This design was run with modified .lib files in place of the original ASAP7 PDK's. Gate delays, capacitances and power were changed (see the excerpt below), so these are not the results of the original ASAP7. The PDK's .lef, .gds and wire RC files are unchanged.

**src/rtl/if_fetch_unit_if.sv**
```systemverilog
// Fetch-stage bus: run control, redirect/stall from downstream, program-load
// port, and the fetched instruction/PC handed to the IF/ID register.
interface if_fetch_unit_if #(
  parameter int PC_W    = 8,
  parameter int INSTR_W = 8
);
  logic               start;
  logic               stall;
  logic               jump_en;
  logic [PC_W-1:0]    jump_target;
  logic               prog_we;
  logic [PC_W-1:0]    prog_addr;
  logic [INSTR_W-1:0] prog_data;
  logic [INSTR_W-1:0] instrCode;
  logic [PC_W-1:0]    pc;
  logic               flush;
  logic               halted;

  // Requester side: drives control/program, observes fetch output.
  modport master (
    output start, stall, jump_en, jump_target, prog_we, prog_addr, prog_data,
    input  instrCode, pc, flush, halted
  );

  // Fetch unit side.
  modport slave (
    input  start, stall, jump_en, jump_target, prog_we, prog_addr, prog_data,
    output instrCode, pc, flush, halted
  );
endinterface

```
**src/rtl/if_fetch_unit.sv**
```systemverilog
// Instruction fetch stage: PC register, loadable instruction memory and an
// IDLE/RUN/HALT run-control FSM. A redirect raises flush combinationally so
// the IF/ID register drops the single wrong-path instruction.
module if_fetch_unit #(
  parameter int                 PC_W      = 8,
  parameter int                 INSTR_W   = 8,
  parameter int                 MEM_DEPTH = 32,
  parameter logic [PC_W-1:0]    RESET_PC  = '0,
  parameter logic [INSTR_W-1:0] HALT_OP   = 8'hFF
) (
  input  logic              clk,
  input  logic              rst,
  if_fetch_unit_if.slave    bus
);

  localparam int AW = (MEM_DEPTH > 1) ? $clog2(MEM_DEPTH) : 1;
  // Address mask; MEM_DEPTH is a power of two so this keeps the low AW bits.
  localparam logic [PC_W-1:0] PC_MASK = PC_W'(MEM_DEPTH - 1);

  localparam logic [1:0] S_IDLE = 2'd0;
  localparam logic [1:0] S_RUN  = 2'd1;
  localparam logic [1:0] S_HALT = 2'd2;

  logic [1:0]                        r_state;
  logic [1:0]                        w_state_nxt;
  logic [PC_W-1:0]                   r_pc;
  logic [PC_W-1:0]                   w_pc_nxt;
  logic [MEM_DEPTH-1:0][INSTR_W-1:0] r_mem;
  logic [INSTR_W-1:0]                w_rd;
  logic [AW-1:0]                     w_rd_idx;
  logic [AW-1:0]                     w_wr_idx;
  logic                              w_run;
  logic                              w_mem_we;

  assign w_run    = (r_state == S_RUN);
  assign w_rd_idx = r_pc[AW-1:0];
  assign w_wr_idx = bus.prog_addr[AW-1:0];
  assign w_rd     = r_mem[w_rd_idx];
  // Program loading is only honoured while idle and out of reset.
  assign w_mem_we = rst && (r_state == S_IDLE) && bus.prog_we;

  // Upper address bits beyond the memory depth are intentionally dropped.
  generate
    if (PC_W > AW) begin : g_addr_hi
      logic w_unused_addr_hi;
      assign w_unused_addr_hi = ^bus.prog_addr[PC_W-1:AW];
    end
  endgenerate

  // Next-state / next-PC: redirect beats stall beats halt detect beats increment.
  always_comb begin
    w_state_nxt = r_state;
    w_pc_nxt    = r_pc;
    case (r_state)
      S_IDLE: begin
        if (bus.start) w_state_nxt = S_RUN;
      end
      S_RUN: begin
        if (bus.jump_en) begin
          w_pc_nxt = bus.jump_target & PC_MASK;
        end else if (bus.stall) begin
          w_pc_nxt = r_pc;
        end else if (w_rd == HALT_OP) begin
          w_state_nxt = S_HALT;
        end else begin
          w_pc_nxt = (r_pc == PC_MASK) ? '0 : ((r_pc + 1'b1) & PC_MASK);
        end
      end
      S_HALT: begin
        w_state_nxt = S_HALT;
      end
      default: begin
        w_state_nxt = S_IDLE;
      end
    endcase
  end

  // Run-control state and PC; reset aborts fetch immediately.
  always_ff @(posedge clk or negedge rst) begin
    if (!rst) begin
      r_state <= S_IDLE;
      r_pc    <= RESET_PC & PC_MASK;
    end else begin
      r_state <= w_state_nxt;
      r_pc    <= w_pc_nxt;
    end
  end

  // Instruction memory write port; contents survive reset.
  always_ff @(posedge clk) begin
    if (w_mem_we) r_mem[w_wr_idx] <= bus.prog_data;
  end

  // Outputs: instruction only valid in RUN, flush only on a RUN redirect.
  assign bus.instrCode = w_run ? w_rd : '0;
  assign bus.pc        = r_pc;
  assign bus.flush     = w_run && bus.jump_en;
  assign bus.halted    = (r_state == S_HALT);

endmodule

```
**src/flat_wrapper.sv**
```systemverilog
// flat-port wrapper written by rule: the top's interface ports become plain ports
module if_fetch_unit_flat 
#(
  parameter int                 PC_W      = 8,
  parameter int                 INSTR_W   = 8,
  parameter int                 MEM_DEPTH = 32,
  parameter logic [PC_W-1:0]    RESET_PC  = '0,
  parameter logic [INSTR_W-1:0] HALT_OP   = 8'hFF
)
  (clk, rst, bus_start, bus_stall, bus_jump_en, bus_jump_target, bus_prog_we, bus_prog_addr, bus_prog_data, bus_instrCode, bus_pc, bus_flush, bus_halted);
  if_fetch_unit_if #(.PC_W(PC_W), .INSTR_W(INSTR_W)) bus_i ();
  input  logic clk;
  input  logic rst;
  input wire logic [$bits(bus_i.start)-1:0] bus_start;
  input wire logic [$bits(bus_i.stall)-1:0] bus_stall;
  input wire logic [$bits(bus_i.jump_en)-1:0] bus_jump_en;
  input wire logic [$bits(bus_i.jump_target)-1:0] bus_jump_target;
  input wire logic [$bits(bus_i.prog_we)-1:0] bus_prog_we;
  input wire logic [$bits(bus_i.prog_addr)-1:0] bus_prog_addr;
  input wire logic [$bits(bus_i.prog_data)-1:0] bus_prog_data;
  output wire logic [$bits(bus_i.instrCode)-1:0] bus_instrCode;
  output wire logic [$bits(bus_i.pc)-1:0] bus_pc;
  output wire logic [$bits(bus_i.flush)-1:0] bus_flush;
  output wire logic [$bits(bus_i.halted)-1:0] bus_halted;
  assign bus_i.start = bus_start;
  assign bus_i.stall = bus_stall;
  assign bus_i.jump_en = bus_jump_en;
  assign bus_i.jump_target = bus_jump_target;
  assign bus_i.prog_we = bus_prog_we;
  assign bus_i.prog_addr = bus_prog_addr;
  assign bus_i.prog_data = bus_prog_data;
  assign bus_instrCode = bus_i.instrCode;
  assign bus_pc = bus_i.pc;
  assign bus_flush = bus_i.flush;
  assign bus_halted = bus_i.halted;
  if_fetch_unit #(.PC_W(PC_W), .INSTR_W(INSTR_W), .MEM_DEPTH(MEM_DEPTH), .RESET_PC(RESET_PC), .HALT_OP(HALT_OP)) u_core (.clk(clk), .rst(rst), .bus(bus_i));
endmodule
```
**config.mk**
```make
export PLATFORM = asap7
export DESIGN_NAME = if_fetch_unit_flat
export DESIGN_NICKNAME = d
export VERILOG_FILES = /design/src/rtl/if_fetch_unit_if.sv /design/src/rtl/if_fetch_unit.sv /design/src/flat_wrapper.sv
export SDC_FILE = /design/constraint.sdc
export NUM_CORES = 1
export LEC_CHECK = 0
export ABC_AREA = 1
export BC_NLDM_LIB_FILES = /design/modified/asap7sc7p5t_AO_RVT_FF_nldm_211120.lib /design/modified/asap7sc7p5t_INVBUF_RVT_FF_nldm_220122.lib /design/modified/asap7sc7p5t_OA_RVT_FF_nldm_211120.lib /design/modified/asap7sc7p5t_SIMPLE_RVT_FF_nldm_211120.lib /design/modified/asap7sc7p5t_SEQ_RVT_FF_nldm_220123.lib
export BUFFER_PORTS_ARGS = -buffer_cell BUFx2_ASAP7_75t_R
export CAP_MARGIN = 25
export CORE_ASPECT_RATIO = 0.6
export CORE_MARGIN = 1.5
export CORE_UTILIZATION = 42
export CORNER = BC
export CTS_CLUSTER_SIZE = 8
export DETAILED_ROUTE_END_ITERATION = 16
export GPL_ROUTABILITY_DRIVEN = 0
export PLACE_DENSITY = 0.59
export SYNTH_ARGS = -nofsm -noshare
export SYNTH_HDL_FRONTEND = slang
export SYNTH_SLANG_ARGS = --single-unit
```
**constraint.sdc**
```tcl
# times in ps, capacitances in fF
create_clock -name clk -period 120 [get_ports clk]
set_input_delay 12 -clock clk [delete_from_list [all_inputs] [get_ports clk]]
set_output_delay 12 -clock clk [all_outputs]
set_load 2 [all_outputs]
```
**asap7_excerpts/config.mk**
```make
# Excerpt of asap7/config.mk
# The design's config.mk overrides what is set with ?=.
export DONT_USE_CELLS          = *x1p*_ASAP7* *xp*_ASAP7*
export DONT_USE_CELLS          += SDF* ICG*
export PLACE_DENSITY ?= 0.60
export MIN_ROUTING_LAYER       ?= M2
export MIN_CLK_ROUTING_LAYER   ?= M4
export MAX_ROUTING_LAYER       ?= M7
```
**asap7_excerpts/tech.lef**
```lef
# Excerpt of asap7/lef/asap7_tech_1x_201209.lef
LAYER M2
  TYPE ROUTING ;
  DIRECTION HORIZONTAL ;
  WIDTH 0.018 ;
  PITCH 0.045 0.036 ;
END M2
LAYER M3
  TYPE ROUTING ;
  DIRECTION VERTICAL ;
  PITCH 0.036 ;
  WIDTH 0.018 ;
END M3
LAYER M4
  TYPE ROUTING ;
  DIRECTION HORIZONTAL ;
  PITCH 0.048 ;
  WIDTH 0.024 ;
END M4
LAYER M5
  TYPE ROUTING ;
  DIRECTION VERTICAL ;
  PITCH 0.048 ;
  WIDTH 0.024 ;
END M5
LAYER M6
  TYPE ROUTING ;
  DIRECTION HORIZONTAL ;
  PITCH 0.064 ;
  WIDTH 0.032 ;
END M6
LAYER M7
  TYPE ROUTING ;
  DIRECTION VERTICAL ;
  PITCH 0.064 ;
  WIDTH 0.032 ;
  TYPE ROUTING ;
  DIRECTION VERTICAL ;
END M7
# Excerpt of asap7/lef/asap7sc7p5t_28_R_1x_220121a.lef
SITE asap7sc7p5t
  CLASS CORE ;
  SIZE 0.054 BY 0.270 ;
END asap7sc7p5t
```
**asap7_excerpts/setRC.tcl**
```tcl
# Excerpt of asap7/setRC.tcl
# Resistance in kohm and capacitance in fF, per um of wire. Final timing uses extracted values instead.
set_layer_rc -layer M2 -resistance 4.62311E-02 -capacitance 1.84542E-01
set_layer_rc -layer M3 -resistance 3.63251E-02 -capacitance 1.53955E-01
set_layer_rc -layer M4 -resistance 2.03083E-02 -capacitance 1.89434E-01
set_layer_rc -layer M5 -resistance 1.93005E-02 -capacitance 1.71593E-01
set_layer_rc -layer M6 -resistance 1.18619E-02 -capacitance 1.76146E-01
set_layer_rc -layer M7 -resistance 1.25311E-02 -capacitance 1.47030E-01
set_wire_rc -signal -resistance 3.23151E-02 -capacitance 1.73323E-01
set_wire_rc -clock -resistance 5.13971E-02 -capacitance 1.44549E-01
```
**asap7_excerpts/modified/cells.lib**
```liberty
/* modified .lib (not the original values) */
/* Excerpt of the modified library that the flow read. Cells: for some kinds of gate, the type with
   the most instances after synthesis (run 1). It also covers part of the worst setup path after
   synthesis (run 1). Delay tables are given for some arcs of that path, cut to the rows and columns
   near its slews and loads. Of an arc's conditions, only those that set its delay on the path are
   kept. Further tables are examples, with their first few index points only. Units and nominal
   conditions, the same in each file, are given once. Everything else is left out. */
/* /design/modified/asap7sc7p5t_AO_RVT_FF_nldm_211120.lib (modified) */
library (asap7sc7p5t_AO_RVT_FF_nldm_211120) {
  delay_model : table_lookup;
  capacitive_load_unit (1,ff);
  leakage_power_unit : "1pW";
  time_unit : "1ps";
  voltage_unit : "1V";
  nom_voltage : 0.77;
  lu_table_template (delay_template_7x7_x1) {
    variable_1 : input_net_transition;
    variable_2 : total_output_net_capacitance;
  }
  power_lut_template (power_template_7x7_x1) {
    variable_1 : input_transition_time;
    variable_2 : total_output_net_capacitance;
  }
  cell (AO21x1_ASAP7_75t_R) {
    area : 0.08748;
    leakage_power () {
      value : 80.3748;
    }
    pin (Y) {
      direction : output;
      function : "(A1 * A2) + (B)";
      timing () {
        related_pin : "A1";
        timing_sense : positive_unate;
        timing_type : combinational;
        cell_rise (delay_template_7x7_x1) {
          index_1 ("5, 10, 20");
          index_2 ("0.72, 1.44");
          values ( \
            "7.75246, 9.18263", \
            "8.30447, 9.73696", \
            "9.21841, 10.6771" \
          );
        }
      }
      internal_power () {
        related_pin : "B";
        when : "(!A1 * !A2)";
        rise_power (power_template_7x7_x1) {
          index_1 ("5, 10");
          index_2 ("0.72, 1.44");
          values ( \
            "0.135774, 0.142161", \
            "0.129254, 0.13451" \
          );
        }
      }
    }
    pin (A1) {
      direction : input;
      capacitance : 0.682009;
    }
    pin (A2) {
      direction : input;
      capacitance : 0.69759;
    }
    pin (B) {
      direction : input;
      capacitance : 0.697909;
    }
  }
}
/* /design/modified/asap7sc7p5t_INVBUF_RVT_FF_nldm_220122.lib (modified) */
library (asap7sc7p5t_INVBUF_RVT_FF_nldm_211120) {
  lu_table_template (delay_template_7x7_x1) {
    variable_1 : input_net_transition;
    variable_2 : total_output_net_capacitance;
  }
  cell (BUFx2_ASAP7_75t_R) {
    area : 0.0729;
    leakage_power () {
      value : 65.2339;
    }
    pin (Y) {
      direction : output;
      function : "A";
      timing () {
        related_pin : "A";
        timing_sense : positive_unate;
        timing_type : combinational;
        cell_fall (delay_template_7x7_x1) {
          index_1 ("20, 40");
          index_2 ("2.88, 5.76, 11.52, 23.04");
          values ( \
            "14.0618, 16.6761, 21.4355, 30.7272", \
            "17.4317, 20.1352, 24.9571, 34.2606" \
          );
        }
      }
    }
    pin (A) {
      direction : input;
      capacitance : 0.559731;
    }
  }
  cell (INVx1_ASAP7_75t_R) {
    area : 0.04374;
    leakage_power () {
      value : 34.5732;
    }
    pin (Y) {
      direction : output;
      function : "!A";
      timing () {
        related_pin : "A";
        timing_sense : negative_unate;
        timing_type : combinational;
        cell_fall (delay_template_7x7_x1) {
          index_1 ("10, 20");
          index_2 ("1.44, 2.88");
          values ( \
            "6.27, 8.98206", \
            "8.02656, 11.3435" \
          );
        }
      }
    }
    pin (A) {
      direction : input;
      capacitance : 0.656367;
    }
  }
}
/* /design/modified/asap7sc7p5t_OA_RVT_FF_nldm_211120.lib (modified) */
library (asap7sc7p5t_OA_RVT_FF_nldm_211120) {
  lu_table_template (delay_template_7x7_x1) {
    variable_1 : input_net_transition;
    variable_2 : total_output_net_capacitance;
  }
  cell (OA21x2_ASAP7_75t_R) {
    area : 0.10206;
    leakage_power () {
      value : 85.243;
    }
    pin (Y) {
      direction : output;
      function : "(A1 * B) + (A2 * B)";
      timing () {
        related_pin : "B";
        timing_sense : positive_unate;
        timing_type : combinational;
        when : "(A1 * !A2)";
        cell_rise (delay_template_7x7_x1) {
          index_1 ("5, 10, 20");
          index_2 ("1.44, 2.88");
          values ( \
            "15.734, 18.2084", \
            "16.6245, 19.0974", \
            "18.3637, 20.833" \
          );
        }
      }
    }
    pin (A1) {
      direction : input;
      capacitance : 0.575072;
    }
    pin (A2) {
      direction : input;
      capacitance : 0.603096;
    }
    pin (B) {
      direction : input;
      capacitance : 0.591779;
    }
  }
}
/* /design/modified/asap7sc7p5t_SIMPLE_RVT_FF_nldm_211120.lib (modified) */
library (asap7sc7p5t_SIMPLE_RVT_FF_nldm_250407) {
  lu_table_template (delay_template_7x7) {
    variable_1 : input_net_transition;
    variable_2 : total_output_net_capacitance;
  }
  power_lut_template (power_template_7x7) {
    variable_1 : input_transition_time;
    variable_2 : total_output_net_capacitance;
  }
  cell (AND3x1_ASAP7_75t_R) {
    area : 0.08748;
    cell_leakage_power : 54.81;
    leakage_power () {
      value : 54.81;
    }
    pin (Y) {
      direction : output;
      function : "(A * B * C)";
      timing () {
        related_pin : "A";
        timing_sense : positive_unate;
        timing_type : combinational;
        cell_rise (delay_template_7x7) {
          index_1 ("5, 10, 20, 40");
          index_2 ("0.72, 1.44, 2.88");
          values ( \
            "10.9034, 12.6755, 15.7014", \
            "11.7726, 13.5349, 16.5561", \
            "13.4957, 15.2672, 18.2979", \
            "15.8167, 17.6059, 20.7148" \
          );
        }
      }
    }
    pin (A) {
      direction : input;
      capacitance : 0.561857;
    }
    pin (B) {
      direction : input;
      capacitance : 0.526704;
    }
    pin (C) {
      direction : input;
      capacitance : 0.555059;
    }
  }
  cell (NAND2x1_ASAP7_75t_R) {
    area : 0.08748;
    cell_leakage_power : 94.9296;
    leakage_power () {
      value : 94.9296;
    }
    pin (Y) {
      direction : output;
      function : "(!A) + (!B)";
      timing () {
        related_pin : "B";
        timing_sense : negative_unate;
        timing_type : combinational;
        cell_rise (delay_template_7x7) {
          index_1 ("10, 20");
          index_2 ("0.72, 1.44");
          values ( \
            "5.15055, 6.54482", \
            "6.63049, 8.4744" \
          );
        }
      }
      internal_power () {
        related_pin : "B";
        rise_power (power_template_7x7) {
          index_1 ("5, 10");
          index_2 ("0.72, 1.44, 2.88");
          values ( \
            "0.277121, 0.302983, 0.326646", \
            "0.252751, 0.275189, 0.301287" \
          );
        }
      }
    }
    pin (A) {
      direction : input;
      capacitance : 1.11135;
    }
    pin (B) {
      direction : input;
      capacitance : 1.11297;
    }
  }
  cell (NOR2x1_ASAP7_75t_R) {
    area : 0.08748;
    cell_leakage_power : 29.8174;
    leakage_power () {
      value : 29.8174;
    }
    pin (Y) {
      direction : output;
      function : "(!A * !B)";
      timing () {
        related_pin : "A";
        timing_sense : negative_unate;
        timing_type : combinational;
        cell_rise (delay_template_7x7) {
          index_1 ("10, 20");
          index_2 ("1.44, 2.88");
          values ( \
            "5.23619, 7.18968", \
            "6.2594, 8.43003" \
          );
        }
      }
    }
    pin (A) {
      direction : input;
      capacitance : 1.02407;
    }
    pin (B) {
      direction : input;
      capacitance : 1.03794;
    }
  }
  cell (OR5x1_ASAP7_75t_R) {
    area : 0.11664;
    cell_leakage_power : 36.9061;
    leakage_power () {
      value : 36.9061;
    }
    pin (Y) {
      direction : output;
      function : "(A) + (B) + (C) + (D) + (E)";
      timing () {
        related_pin : "A";
        timing_sense : positive_unate;
        timing_type : combinational;
        cell_rise (delay_template_7x7) {
          index_1 ("5, 10");
          index_2 ("0.72, 1.44, 2.88");
          values ( \
            "11.3269, 13.3506, 17.023", \
            "12.7621, 14.7856, 18.4669" \
          );
        }
      }
    }
    pin (A) {
      direction : input;
      capacitance : 0.527626;
    }
    pin (B) {
      direction : input;
      capacitance : 0.485905;
    }
    pin (C) {
      direction : input;
      capacitance : 0.484041;
    }
    pin (D) {
      direction : input;
      capacitance : 0.484418;
    }
    pin (E) {
      direction : input;
      capacitance : 0.522334;
    }
  }
  cell (TIEHIx1_ASAP7_75t_R) {
    area : 0.04374;
    cell_leakage_power : 0.605392;
    leakage_power () {
      value : 0.605392;
    }
    pin (H) {
      direction : output;
      function : "1";
    }
  }
  cell (XOR2x2_ASAP7_75t_R) {
    area : 0.16038;
    cell_leakage_power : 135.639;
    leakage_power () {
      value : 135.639;
    }
    pin (Y) {
      direction : output;
      function : "(A * !B) + (!A * B)";
      timing () {
        related_pin : "A";
        timing_sense : non_unate;
        timing_type : combinational;
        cell_rise (delay_template_7x7) {
          index_1 ("5, 10");
          index_2 ("1.44, 2.88, 5.76");
          values ( \
            "17.3685, 19.3123, 22.6213", \
            "18.4717, 20.4187, 23.727" \
          );
        }
      }
    }
    pin (A) {
      direction : input;
      capacitance : 1.10537;
    }
    pin (B) {
      direction : input;
      capacitance : 1.20073;
    }
  }
}
/* /design/modified/asap7sc7p5t_SEQ_RVT_FF_nldm_220123.lib (modified) */
library (asap7sc7p5t_SEQ_RVT_FF_nldm_220123) {
  lu_table_template (delay_template_7x7) {
    variable_1 : input_net_transition;
    variable_2 : total_output_net_capacitance;
  }
  power_lut_template (passive_power_template_7x1) {
    variable_1 : input_transition_time;
  }
  cell (DFFASRHQNx1_ASAP7_75t_R) {
    area : 0.37908;
    pin (QN) {
      direction : output;
      function : "IQN";
      timing () {
        related_pin : "CLK";
        timing_sense : non_unate;
        timing_type : rising_edge;
        cell_rise (delay_template_7x7) {
          index_1 ("5, 10, 20");
          index_2 ("1.44, 2.88");
          values ( \
            "22.2617, 25.468", \
            "23.1006, 26.3084", \
            "24.5901, 27.7976" \
          );
        }
      }
    }
    pin (CLK) {
      direction : input;
      capacitance : 0.472963;
    }
    pin (D) {
      direction : input;
      capacitance : 0.586023;
    }
    pin (RESETN) {
      direction : input;
      capacitance : 0.754734;
    }
    pin (SETN) {
      direction : input;
      capacitance : 1.09459;
    }
    ff (IQN,IQNN) {
      clear : "!SETN";
      clocked_on : "CLK";
      next_state : "!D";
      preset : "!RESETN";
    }
  }
  cell (DFFHQNx1_ASAP7_75t_R) {
    area : 0.2916;
    leakage_power () {
      value : 173.303;
    }
    pin (QN) {
      direction : output;
      function : "IQN";
    }
    pin (CLK) {
      direction : input;
      capacitance : 0.490689;
      internal_power () {
        when : "(!D * !QN)";
        fall_power (passive_power_template_7x1) {
          index_1 ("5, 10, 20");
          values ( \
            "0.744537, 0.738527, 0.733178" \
          );
        }
      }
    }
    pin (D) {
      direction : input;
      capacitance : 0.584069;
    }
    ff (IQN,IQNN) {
      clocked_on : "CLK";
      next_state : "!D";
    }
  }
}
```
(results with the modified .lib)
# Word-level counts from Yosys, hierarchy flattened
# Cells that the tools add are included.
op_classes:
  n_addsub: 1
  multipliers: 0
  div: 0
  order_cmp: 3
  eq_ne: 10
  n_shift: 0
  mux: 15
  bitwise: 0
  n_reduce_logical: 7
op_table:
  columns: ["cell", "count"]
  rows:
  - ["bitwise mux 256 bit", 1]
  - ["2-to-1 mux 8 bit", 6]
  - ["binary-select mux 8 bit (select 5 bit)", 1]
  - ["demux 8 bit (select 5 bit)", 1]
  - ["< comparator 5 x 6 -> 1 bit (second input constant)", 2]
  - ["!= test 2 bit (second input constant)", 5]
  - ["== test 8 x 5 -> 1 bit (second input constant)", 1]
  - ["== test 8 bit (second input constant)", 1]
  - ["2-to-1 mux 2 bit", 4]
  - ["one-hot mux 2 bit (3 select lines)", 1]
  - ["adder 5 x 1 -> 5 bit (second input constant)", 1]
  - [">= comparator 5 x 1 -> 1 bit (second input constant)", 1]
  - ["2-to-1 mux 5 bit", 1]
  - ["logical AND 1 bit", 4]
  - ["AND reduction 4 bit", 1]
  - ["AND reduction 3 bit", 1]
  - ["== test 2 x 1 -> 1 bit (second input constant)", 1]
  - ["== test 2 bit (second input constant)", 1]
  - ["zero test 2 bit", 1]
  - ["!= test 2 x 1 -> 1 bit (second input constant)", 1]
word_totals:
  ff_bits: 266
  latch_bits: 0
  mem_bits_rw: 0
  rom_bits: 0
  in_bits: 30
  out_inout_bits: 18
  wordCells: 70
  memories: 0

# Longest topological paths before layout
# Gate-level depths: netlist (run 1).
depth:
  word_depth: 7
  depth_mapped: 16
  ltp_nobuf: 14

# Least setup slack after synthesis (run 1)
# No wires, ideal clock.
synth_path:
  path_type: "flip-flop to flip-flop"
  from: "register u_core.r_state[1]"
  to: "register u_core.r_mem[198] in the netlist's numbering"
  arrival_ps: 134.5
  t_required_ps: 111.7
  slack_ps: -22.8
  path_stages_with_launch: 10
  n_path_buf: 2
  cell_sequence: "DFFASRHQNx1 -> INVx1 -> NOR2x1 -> AND3x1 -> AND3x1 -> BUFx2 -> NAND2x1 -> BUFx2 -> NAND2x1 -> OA21x2"
synth_via:
  elab_chain_cells: 3
synth_rtl:
  columns: ["element", "line", "source"]
  rows:
  - ["start: declaration", "if_fetch_unit.sv:24", "logic [1:0] r_state;"]
  - ["start signal: assignment", "if_fetch_unit.sv:84", "r_state <= w_state_nxt;"]
  - ["zero test 2 bit", "if_fetch_unit.sv:40", "assign w_mem_we = rst && (r_state == S_IDLE) && bus.prog_we;"]
  - ["logical AND 1 bit (2 in a row)", "if_fetch_unit.sv:40", null]
  - ["end signal: indexed assignment", "if_fetch_unit.sv:91", "if (w_mem_we) r_mem[w_wr_idx] <= bus.prog_data;"]
  - ["end: declaration", "if_fetch_unit.sv:28", "logic [MEM_DEPTH-1:0][INSTR_W-1:0] r_mem;"]
# Every way passes these cells.
# A chain may end at the register's enable or synchronous reset.

# Worst setup path in the final report (run 1)
layout_path:
  from: "register u_core.r_pc[0] (netlist: u_core.bus.pc[0])"
  to: "output bus_instrCode[6]"
layout_via:
  elab_chain_cells: 3
layout_rtl:
  columns: ["element", "line", "source"]
  rows:
  - ["start: declaration", "if_fetch_unit.sv:26", "logic [PC_W-1:0] r_pc;"]
  - ["start signal: assignment", "if_fetch_unit.sv:82", "r_pc <= RESET_PC & PC_MASK;"]
  - ["start signal: assignment", "if_fetch_unit.sv:85", "r_pc <= w_pc_nxt;"]
  - ["binary-select mux 8 bit (select 5 bit)", "if_fetch_unit.sv:38", "assign w_rd = r_mem[w_rd_idx];"]
  - ["2-to-1 mux 8 bit (implied by the code)", "if_fetch_unit.sv:38", null]
  - ["2-to-1 mux 8 bit", "if_fetch_unit.sv:95", "assign bus.instrCode = w_run ? w_rd : '0;"]
  - ["end: declaration", "flat_wrapper.sv:21", "output wire logic [$bits(bus_i.instrCode)-1:0] bus_instrCode;"]
# Every way passes these cells. The select of a mux whose other input is x is not followed.

# Use of the excerpt's cells after synthesis (run 1)
synth_cells_by_type:
  columns: ["cell", "count", "total_area_um2"]
  rows:
  - ["NAND2x1", 261, 22.832]
  - ["DFFHQNx1", 256, 74.650]
  - ["AO21x1", 171, 14.959]
  - ["INVx1", 167, 7.305]
  - ["NOR2x1", 161, 14.084]
  - ["AND3x1", 148, 12.947]
  - ["OA21x2", 121, 12.349]
  - ["BUFx2", 103, 7.509]
  - ["DFFASRHQNx1", 7, 2.654]
  - ["XOR2x2", 3, 0.481]
  - ["OR5x1", 1, 0.117]
  - ["TIEHIx1", 1, 0.044]
  - ["other types (15)", 289, 37.500]
  - ["all cells", 1689, 207.430]

# Worst setup path after synthesis (run 1), arc by arc
# No wires, ideal clock.
synth_launch:
  path_type: "flip-flop to flip-flop"
  launch_clk_at_ps: 0.0
synth_path_arcs:
  columns: ["cell", "pins", "edges", "in_slew_ps", "load_fF", "cell_delay_ps"]
  rows:
  - ["DFFASRHQNx1", "CLK->QN", "rise->rise", 0.0, 2.17, 23.1]
  - ["INVx1", "A->Y", "rise->fall", 12.7, 2.06, 8.0]
  - ["NOR2x1", "A->Y", "fall->rise", 10.3, 1.67, 5.6]
  - ["AND3x1", "A->Y", "rise->rise", 7.2, 2.23, 14.7]
  - ["AND3x1", "A->Y", "rise->rise", 12.0, 0.56, 11.7]
  - ["BUFx2", "A->Y", "rise->rise", 5.6, 10.01, 17.4]
  - ["NAND2x1", "B->Y", "rise->fall", 22.4, 7.24, 15.6]
  - ["BUFx2", "A->Y", "fall->fall", 24.2, 7.05, 18.5]
  - ["NAND2x1", "B->Y", "fall->rise", 14.3, 0.59, 5.5]
  - ["OA21x2", "B->Y", "rise->rise", 6.6, 0.58, 14.5]
synth_path_end:
  arrival_ps: 134.5
  t_required_ps: 111.7
  slack_ps: -22.8

(results with the modified .lib)
==> results of run 1 <==
tightest hold or removal path, stage by stage:
cell and delay (ps):
BUFx2 7, BUFx2 9, BUFx6f 9, OA21x2 17
cell type report:
| class | instances | area, um^2 | area share, % |
|---|---|---|---|
| Multi-Input combinational cell | 1127 | 116 | 45.5 |
| Sequential cell | 263 | 77.3 | 30.4 |
| Timing Repair Buffer | 305 | 36.6 | 14.4 |
| Clock buffer | 43 | 12.1 | 4.74 |
| Inverter | 170 | 7.64 | 3.00 |
| Tap cell | 158 | 4.61 | 1.81 |
| Tie cell | 10 | 0.437 | 0.172 |
| Clock inverter | 1 | 0.146 | 0.0573 |
power by group through the flow:
| stage | Combinational, mW | Sequential, mW | Clock [mW] |
|---|---|---|---|
| floorplan | 6.20 | 4.70 | 0 |
| global placement | 7.65 | 4.74 | 0 |
| detailed placement | 7.67 | 4.74 | 0 |
| CTS | 8.06 | 4.69 | 3.74 |
| global route | 8.79 | 4.73 | 3.86 |
| finish | 8.48 | 4.70 | 3.72 |
what timing repair did:
item	CTS	global route
hold buffers	39	0
gates cloned	18	6
hold endpoints to repair	79	0
pin swaps	30	66
resized for setup	135	95
setup endpoints to repair	218	277
setup buffers	18	37
flip-flops by register name, summed over array words and instances (netlist names):
signal	flops
u_core.r_mem	256
u_core.bus.pc	5
u_core.r_state	2
cells in the final DEF, fill, tap and decap left out, types with 2 or more instances in the layout:
| cell | count |
|---|---|
| DFFHQNx1 | 256 |
| NAND2x1 | 214 |
| AO21x1 | 171 |
| INVx1 | 163 |
| NOR2x1 | 155 |
| AND3x1 | 145 |
| OA21x2 | 121 |
| BUFx6f | 110 |
| NOR3x1 | 108 |
| BUFx3 | 92 |
| BUFx2 | 75 |
| AND2x2 | 62 |
| AOI21x1 | 61 |
| NAND2x2 | 54 |
| BUFx16f | 34 |
| BUFx12f | 24 |
| NOR2x2 | 11 |
| AOI211x1 | 8 |
| AND2x4 | 8 |
| BUFx4f | 7 |
| DFFASRHQNx1 | 7 |
| TIEHIx1 | 7 |
| BUFx8 | 5 |
| INVx2 | 4 |
| AND3x4 | 3 |
| XOR2x2 | 3 |
| TIELOx1 | 3 |
| INVx5 | 2 |
cells by family (layout without fill, tap and decap cells):
| kind of cell | Yosys count | after routing | synth area share, % |
|---|---|---|---|
| and+or+nand+nor | 755 | 762 | 35.8 |
| other | 2 | 10 | 0.0422 |
| buffers and inverters | 304 | 519 | 9.29 |
| AOI/OAI and AO/OA | 362 | 362 | 17.4 |
| DFF | 263 | 263 | 37.3 |
| xor gates and xnor gates | 3 | 3 | 0.232 |
stage by stage:
stage / std cells / setup slack [ps] / utilization [%] / setup TNS (ps) / power [mW]
floorplan: 1697 / -19.2 / - / -151 / 10.9
global placement: 1927 / -32.3 / 45.8 / -979 / 12.4
detailed placement: 1927 / -32.6 / 45.8 / -1144 / 12.4
CTS: 2044 / -70.1 / 50.9 / -2762 / 16.5
global route: 2077 / -81.8 / 52.2 / -4813 / 17.4
finish: 2077 / -75.3 / 52.2 / -3923 / 16.9
how the worst min path moves through the flow:
stage	endpoint	slack, ps	depth (start not counted)
2_1_floorplan	u_core.bus.pc[0]$_DFFE_PN0P_	3	0
3_3_place_gp	u_core.r_state[0]$_DFFE_PN0P_	22	2
3_5_place_dp	u_core.r_state[0]$_DFFE_PN0P_	22	2
4_1_cts	u_core.bus.pc[4]$_DFFE_PN0P_	0.2	7
5_1_grt	u_core.bus.pc[4]$_DFFE_PN0P_	2	7
6_report	u_core.r_mem[132]$_DFFE_PP_	4	4
per-layer routing:
layer / vias to the layer above / global-route usage [%] / share of wire (%) / routed length, um
M1: 5842 / - / - / -
M2: 8669 / 27.5 / 46 / 2540
M3: 927 / 16.6 / 41 / 2250
M4: 85 / 3.78 / 12 / 655
M5: 3 / 1.34 / 1.7 / 95
M6: 0 / 0 / 0.090 / 5
M7: - / 0 / 0 / 0
==> results.sh, run 1 <==
export IMPL_clock_sinks=263
export IMPL_grt_ovfl_total=0
export IMPL_num_io_pins=48
export IMPL_startpoint="u_core.bus.pc[0]$_DFFE_PN0P_"
export IMPL_finalCritPeriodShare_pct=163
export IMPL_r2r_cells=17
export IMPL_drive_above_1_share_pct=32.3
export IMPL_rsz0062_at_grt="yes"
export IMPL_grt_pass1_vias=13200
export IMPL_worst_hold_slack_ps=3.52
export IMPL_synth_most_common_cell="NAND2x1"
export IMPL_hold_path_class="primary input to register"
export IMPL_cp_common_cell="NOR3x1"
export IMPL_grt_pass1_wl_um=7910
export IMPL_cp_end_kind="output pin"
export IMPL_slowest_delay_ps=24
export IMPL_setup_viol=275
export IMPL_r2r_end="u_core.bus.pc[2]$_DFFE_PN0P_"
export IMPL_fin_skew_ps=4.72
export IMPL_viasPerCell=7.48
export IMPL_critPathArrivalTime_ps=183
export IMPL_synth_distinct_cells=27
export IMPL_violations="setup timing"
export IMPL_p_clk_share_pct=22.0
export IMPL_synth_top_cell_area_share_pct=36.0
export IMPL_tritoncts="built"
export IMPL_port_buffers=38
export IMPL_clock_tree_root_cell="BUFx8"
export IMPL_hp_start="bus_prog_data[4]"
export IMPL_clock_fmax_ghz=5.12
export IMPL_die_w_um=31.7
export IMPL_crit_type="register to output pin"
export IMPL_netlist_instances=1689
export IMPL_grt_use_total_pct=10.0
export IMPL_timing_slew_headroom_pct=77.5
export IMPL_intPower_mw=10.3
export IMPL_synthesis_area_um2=207
export IMPL_p_leak_nw=172
export IMPL_crit_family="buffers and inverters"
export IMPL_syn_to_final_growth_pct=22.7
export IMPL_placed_area_um2=223
export IMPL_nFillCells=2424
export IMPL_rows=63
export IMPL_synth_area_top_cells="DFFHQNx1 36%, NAND2x1 11%, NOR3x1 8.4%"
export IMPL_seqPwrFrac_pct=27.8
export IMPL_p_switching_mw=6.60
export IMPL_drt_first_iter_violations=258
export IMPL_crit_buf_inv=6
export IMPL_nets=1945
export IMPL_core_um2=488
export IMPL_crit_required_ps=108
export IMPL_place_hpwl_um=3670
export IMPL_die_h_um=20.2
export IMPL_max_clock_path_buffers=3
export IMPL_insertion_delay_ps=47
export IMPL_path_clk_slew_ps=5
export IMPL_final_hold_viol_count=0
export IMPL_reg2reg_from="u_core.bus.pc[0]$_DFFE_PN0P_"
export IMPL_tightest_slew_ps=71.8
export IMPL_yosysWarningCount=1
export IMPL_swShare_pct=39.0
export IMPL_final_cell_area_um2=254
export IMPL_cts_inserted_buffers=38
export IMPL_async_reset_ff_share_pct=2.66
export IMPL_path_max_fanout=19
export IMPL_ir_drop_uv=23000
export IMPL_syn_area_per_cell_um2=0.123
export IMPL_ys_seq_area_share_pct=37.3
export IMPL_diodes=0
export IMPL_ys_seq_elements=263
export IMPL_synth_top_area_cell="DFFHQNx1"
export IMPL_period_needed_ps=195
export IMPL_avgRoutedWirePerCell_um=2.67
export IMPL_htree_num_levels=2
export IMPL_grt_max_degree=33
export IMPL_drc=0
export IMPL_firstDrtPassIters=4
export IMPL_setup_ws_ps=-75.3
export IMPL_drtAntennaViolNets=0
export IMPL_crit_cells=13
export IMPL_synth_ff_type="DFFHQNx1"
export IMPL_outcome="complete, but fails checks"
export IMPL_endpoint="bus_instrCode[6]"
export IMPL_slew_violations=0
export IMPL_routed_wl_um=5550
export IMPL_die_area_um2=641
export IMPL_rrSetupSlack_ps=-47
export IMPL_synthTopCellsByCount="261 x NAND2x1, 256 x DFFHQNx1, 171 x AO21x1"
export IMPL_cp_slowest_cell="DFFASRHQNx1"
export IMPL_initial_core_util_pct=42.5
export IMPL_max_cap_violations=0
export IMPL_combPwrFrac_pct=50.2
export IMPL_startpoint_type="register"
export IMPL_crit_chain="BUFx6f -> BUFx12f -> BUFx12f -> BUFx3 -> AOI21x1 -> NOR2x1 -> NOR3x1 -> NOR3x1 -> NOR3x1 -> NOR2x1 -> BUFx3 -> AND2x2 -> BUFx2"
export IMPL_via_count=15500
export IMPL_p_per_area_nw_per_um2=66400
(Power assumes the default switching activity.)
==> inputs of run 2 (changes only) <==
--- a/config.mk
+++ b/config.mk
@@ -5,7 +5,6 @@
 export SDC_FILE = /design/constraint.sdc
 export NUM_CORES = 1
 export LEC_CHECK = 0
-export ABC_AREA = 1
 export BC_NLDM_LIB_FILES = /design/modified/asap7sc7p5t_AO_RVT_FF_nldm_211120.lib /design/modified/asap7sc7p5t_INVBUF_RVT_FF_nldm_220122.lib /design/modified/asap7sc7p5t_OA_RVT_FF_nldm_211120.lib /design/modified/asap7sc7p5t_SIMPLE_RVT_FF_nldm_211120.lib /design/modified/asap7sc7p5t_SEQ_RVT_FF_nldm_220123.lib
 export BUFFER_PORTS_ARGS = -buffer_cell BUFx2_ASAP7_75t_R
 export CAP_MARGIN = 25
@@ -13,10 +12,10 @@
 export CORE_MARGIN = 1.5
 export CORE_UTILIZATION = 42
 export CORNER = BC
-export CTS_CLUSTER_SIZE = 8
 export DETAILED_ROUTE_END_ITERATION = 16
 export GPL_ROUTABILITY_DRIVEN = 0
 export PLACE_DENSITY = 0.59
 export SYNTH_ARGS = -nofsm -noshare
 export SYNTH_HDL_FRONTEND = slang
 export SYNTH_SLANG_ARGS = --single-unit
+export TNS_END_PERCENT = 30
(results with the modified .lib)
==> run 2 against run 1 <==
Effect of this change: the run still ends with setup timing unresolved; critical endpoint is now u_core.bus.pc[2]$_DFFE_PN0P_; die area shrank 11%; cell count shrank 6.5%; clock skew grew 0.51 ps; core utilization grew 2.1 points; hold slack gained 0.44 ps; sequential power is essentially flat; largest power group unchanged; synthesized cell count shrank 16%.
==> results.sh, run 2 <==
export IMPL_outcome="complete, but fails checks"
export IMPL_violations="setup timing"
export IMPL_initial_core_util_pct=42.5
export IMPL_setup_viol=85
export IMPL_layout_cells_most_common="BUFx3"
export IMPL_p_per_area_nw_per_um2=56100
export IMPL_num_io_pins=48
export IMPL_synthTopCellsByCount="293 x AO21x1, 256 x DFFHQNx1, 226 x NOR2x1"
export IMPL_grt_use_total_pct=9.88
export IMPL_avgRoutedWirePerCell_um=2.56
export IMPL_p_leak_nw=148
export IMPL_dp_slack_ps=-84.3
export IMPL_clock_fmax_ghz=4.79
export IMPL_ir_drop_uv=33200
export IMPL_cts_inserted_buffers=14
export IMPL_synth_top_cell_area_share_pct=41.0
export IMPL_multi_input_comb_area_um2=94.4
export IMPL_min_delay_path_depth=5
export IMPL_routed_wl_um=4980
export IMPL_final_cell_mix="297 x BUFx3, 293 x AO21x1, 256 x DFFHQNx1"
export IMPL_via_count=14500
export IMPL_hold_path_class="primary input to register"
export IMPL_grt_pass1_vias=12200
export IMPL_ys_seq_area_share_pct=42.5
export IMPL_clock_tree_root_cell="BUFx8"
export IMPL_path_clk_slew_ps=11
export IMPL_rows=59
export IMPL_cp_end_kind="register"
export IMPL_die_h_um=19.1
export IMPL_netlist_instances=1420
export IMPL_diodes=0
export IMPL_htree_num_levels=1
export IMPL_startpoint_type="register"
export IMPL_max_clock_path_buffers=3
export IMPL_viasPerCell=7.46
export IMPL_fin_skew_ps=5.23
export IMPL_async_reset_ff_share_pct=2.66
export IMPL_synthesis_area_um2=182
export IMPL_slew_violations=0
export IMPL_period_needed_ps=209
export IMPL_startpoint="u_core.bus.pc[0]$_DFFE_PN0P_"
export IMPL_place_hpwl_um=3450
export IMPL_syn_to_final_growth_pct=27.5
export IMPL_max_cap_violations=0
export IMPL_firstDrtPassIters=4
export IMPL_drt_first_iter_violations=298
export IMPL_finalCritPeriodShare_pct=174
export IMPL_rrSetupSlack_ps=-89
export IMPL_nFillCells=2221
export IMPL_ys_seq_elements=263
export IMPL_crit_type="register to register"
export IMPL_drive_above_1_share_pct=39.9
export IMPL_setup_ws_ps=-88.8
export IMPL_largest_reg_flops=256
export IMPL_timing_slew_headroom_pct=78.2
export IMPL_largest_register="u_core.r_mem"
export IMPL_r2r_end="u_core.bus.pc[2]$_DFFE_PN0P_"
export IMPL_syn_area_per_cell_um2=0.128
export IMPL_crit_required_ps=159
export IMPL_synth_top_area_cell="DFFHQNx1"
export IMPL_grt_max_degree=33
export IMPL_synth_most_common_cell="AO21x1"
export IMPL_endpoint="u_core.bus.pc[2]$_DFFE_PN0P_"
export IMPL_die_w_um=29.9
export IMPL_core_um2=428
export IMPL_path_max_fanout=17
export IMPL_grt_pass1_wl_um=7090
export IMPL_tritoncts="built"
export IMPL_final_hold_viol_count=0
export IMPL_rsz0062_at_grt="yes"
export IMPL_reg2reg_from="u_core.bus.pc[0]$_DFFE_PN0P_"
export IMPL_drc=0
export IMPL_nets=1816
export IMPL_grt_ovfl_total=0
export IMPL_synth_ff_type="DFFHQNx1"
export IMPL_drtAntennaViolNets=0
export IMPL_r2r_cells=11
export IMPL_port_buffers=38
export IMPL_critPathArrivalTime_ps=248
export IMPL_worst_hold_slack_ps=3.96
export IMPL_synth_area_top_cells="DFFHQNx1 41%, AO21x1 14%, NOR2x1 11%"
export IMPL_yosysWarningCount=1
export IMPL_die_area_um2=571
export IMPL_synth_distinct_cells=32
export IMPL_insertion_delay_ps=45
export IMPL_tightest_slew_ps=69.8
export IMPL_register_area_um2=77.3
export IMPL_clock_sinks=263
[run 2: cell types whose count changed in the layout (fill, tap and decap cells not counted), moves of 38 or more]
cell,previous run,this run
AND3x1,145,19
AO21x1,171,293
AOI21x1,61,0
BUFx3,92,297
INVx1,163,76
NAND2x1,214,98
NAND2x2,54,2
NOR2x1,155,214
NOR3x1,108,0
OA211x2,0,68
OA21x2,121,33
OR3x1,0,38
[run 2: repair_timing]
action | in CTS | in global routing
hold buffers | 31 | 3
hold endpoints to repair | 94 | 3
setup endpoints to repair | 247 | 230
gates resized for setup | 81 | 68
cloned | 4 | 13
pin swaps | 25 | 27
setup buffers | 9 | 3
[run 2: power breakdown]
| group | internal (mW) | switching [mW] |
|---|---|---|
| Combinational | 3.24 | 2.99 |
| Clock | 0.987 | 1.13 |
| Sequential | 4.32 | 0.347 |
[run 2: cell type report]
type                            count  share of cell area (%)
Multi-Input combinational cell    953                    40.7
Sequential cell                   263                    33.3
Timing Repair Buffer              460                    19.9
Clock buffer                       22                    2.26
Tap cell                          148                    1.86
Inverter                           84                    1.68
Tie cell                           10                   0.189
Clock inverter                      2                  0.0692
[run 2: cell families after synthesis]
family / Yosys count / synth area share (%)
compound gates: 453 / 26.1
buf+inv: 204 / 7.20
flops: 263 / 42.5
other cells: 2 / 0.0481
simple gates: 498 / 24.2
[run 2: worst max-delay path, cell delays in order, from the launching register on]
cell	delay [ps]
DFFASRHQNx1	25
BUFx6f	10
BUFx12f	9
BUFx6f	11
NAND2x1	4
OA211x2	25
OR3x1	20
AO221x1	15
AND4x1	9
AND5x2	19
OA211x2	24
OR3x2	21
[run 2: how the worst min path moves through the flow]
stage / startpoint / slack (ps) / to
after floorplan: rst / 3 / u_core.bus.pc[0]$_DFFE_PN0P_
after global placement: rst / 22 / u_core.r_state[1]$_DFFE_PN0P_
after detailed placement: rst / 21 / u_core.r_state[1]$_DFFE_PN0P_
after CTS: bus_prog_data[6] / 0.05 / u_core.r_mem[166]$_DFFE_PP_
after global routing: bus_jump_target[3] / 1 / u_core.bus.pc[3]$_DFFE_PN0P_
final: bus_jump_target[0] / 4 / u_core.bus.pc[0]$_DFFE_PN0P_
[run 2: layer usage]
metal / up-vias / wire [um] / GRT usage (%)
M7: - / 0 / 0
M6: 0 / 0 / 0
M5: 0 / 66 / 1.03
M4: 56 / 621 / 3.02
M3: 914 / 1990 / 16.5
M2: 8021 / 2300 / 28.0
M1: 5500 / - / -
[run 2: per-stage QoR]
stage	instance area (um^2)	setup TNS, ps	instances	utilization, %	total power, mW
detailed placement	216	-1541	1856	50.4	10.4
CTS	227	-1299	1923	53.2	12.8
global route	232	-2106	1942	54.2	13.3
global placement	216	-1529	1856	50.4	10.4
finish	232	-1394	1942	54.2	13.0
floorplan	184	-840	1428	-	8.80
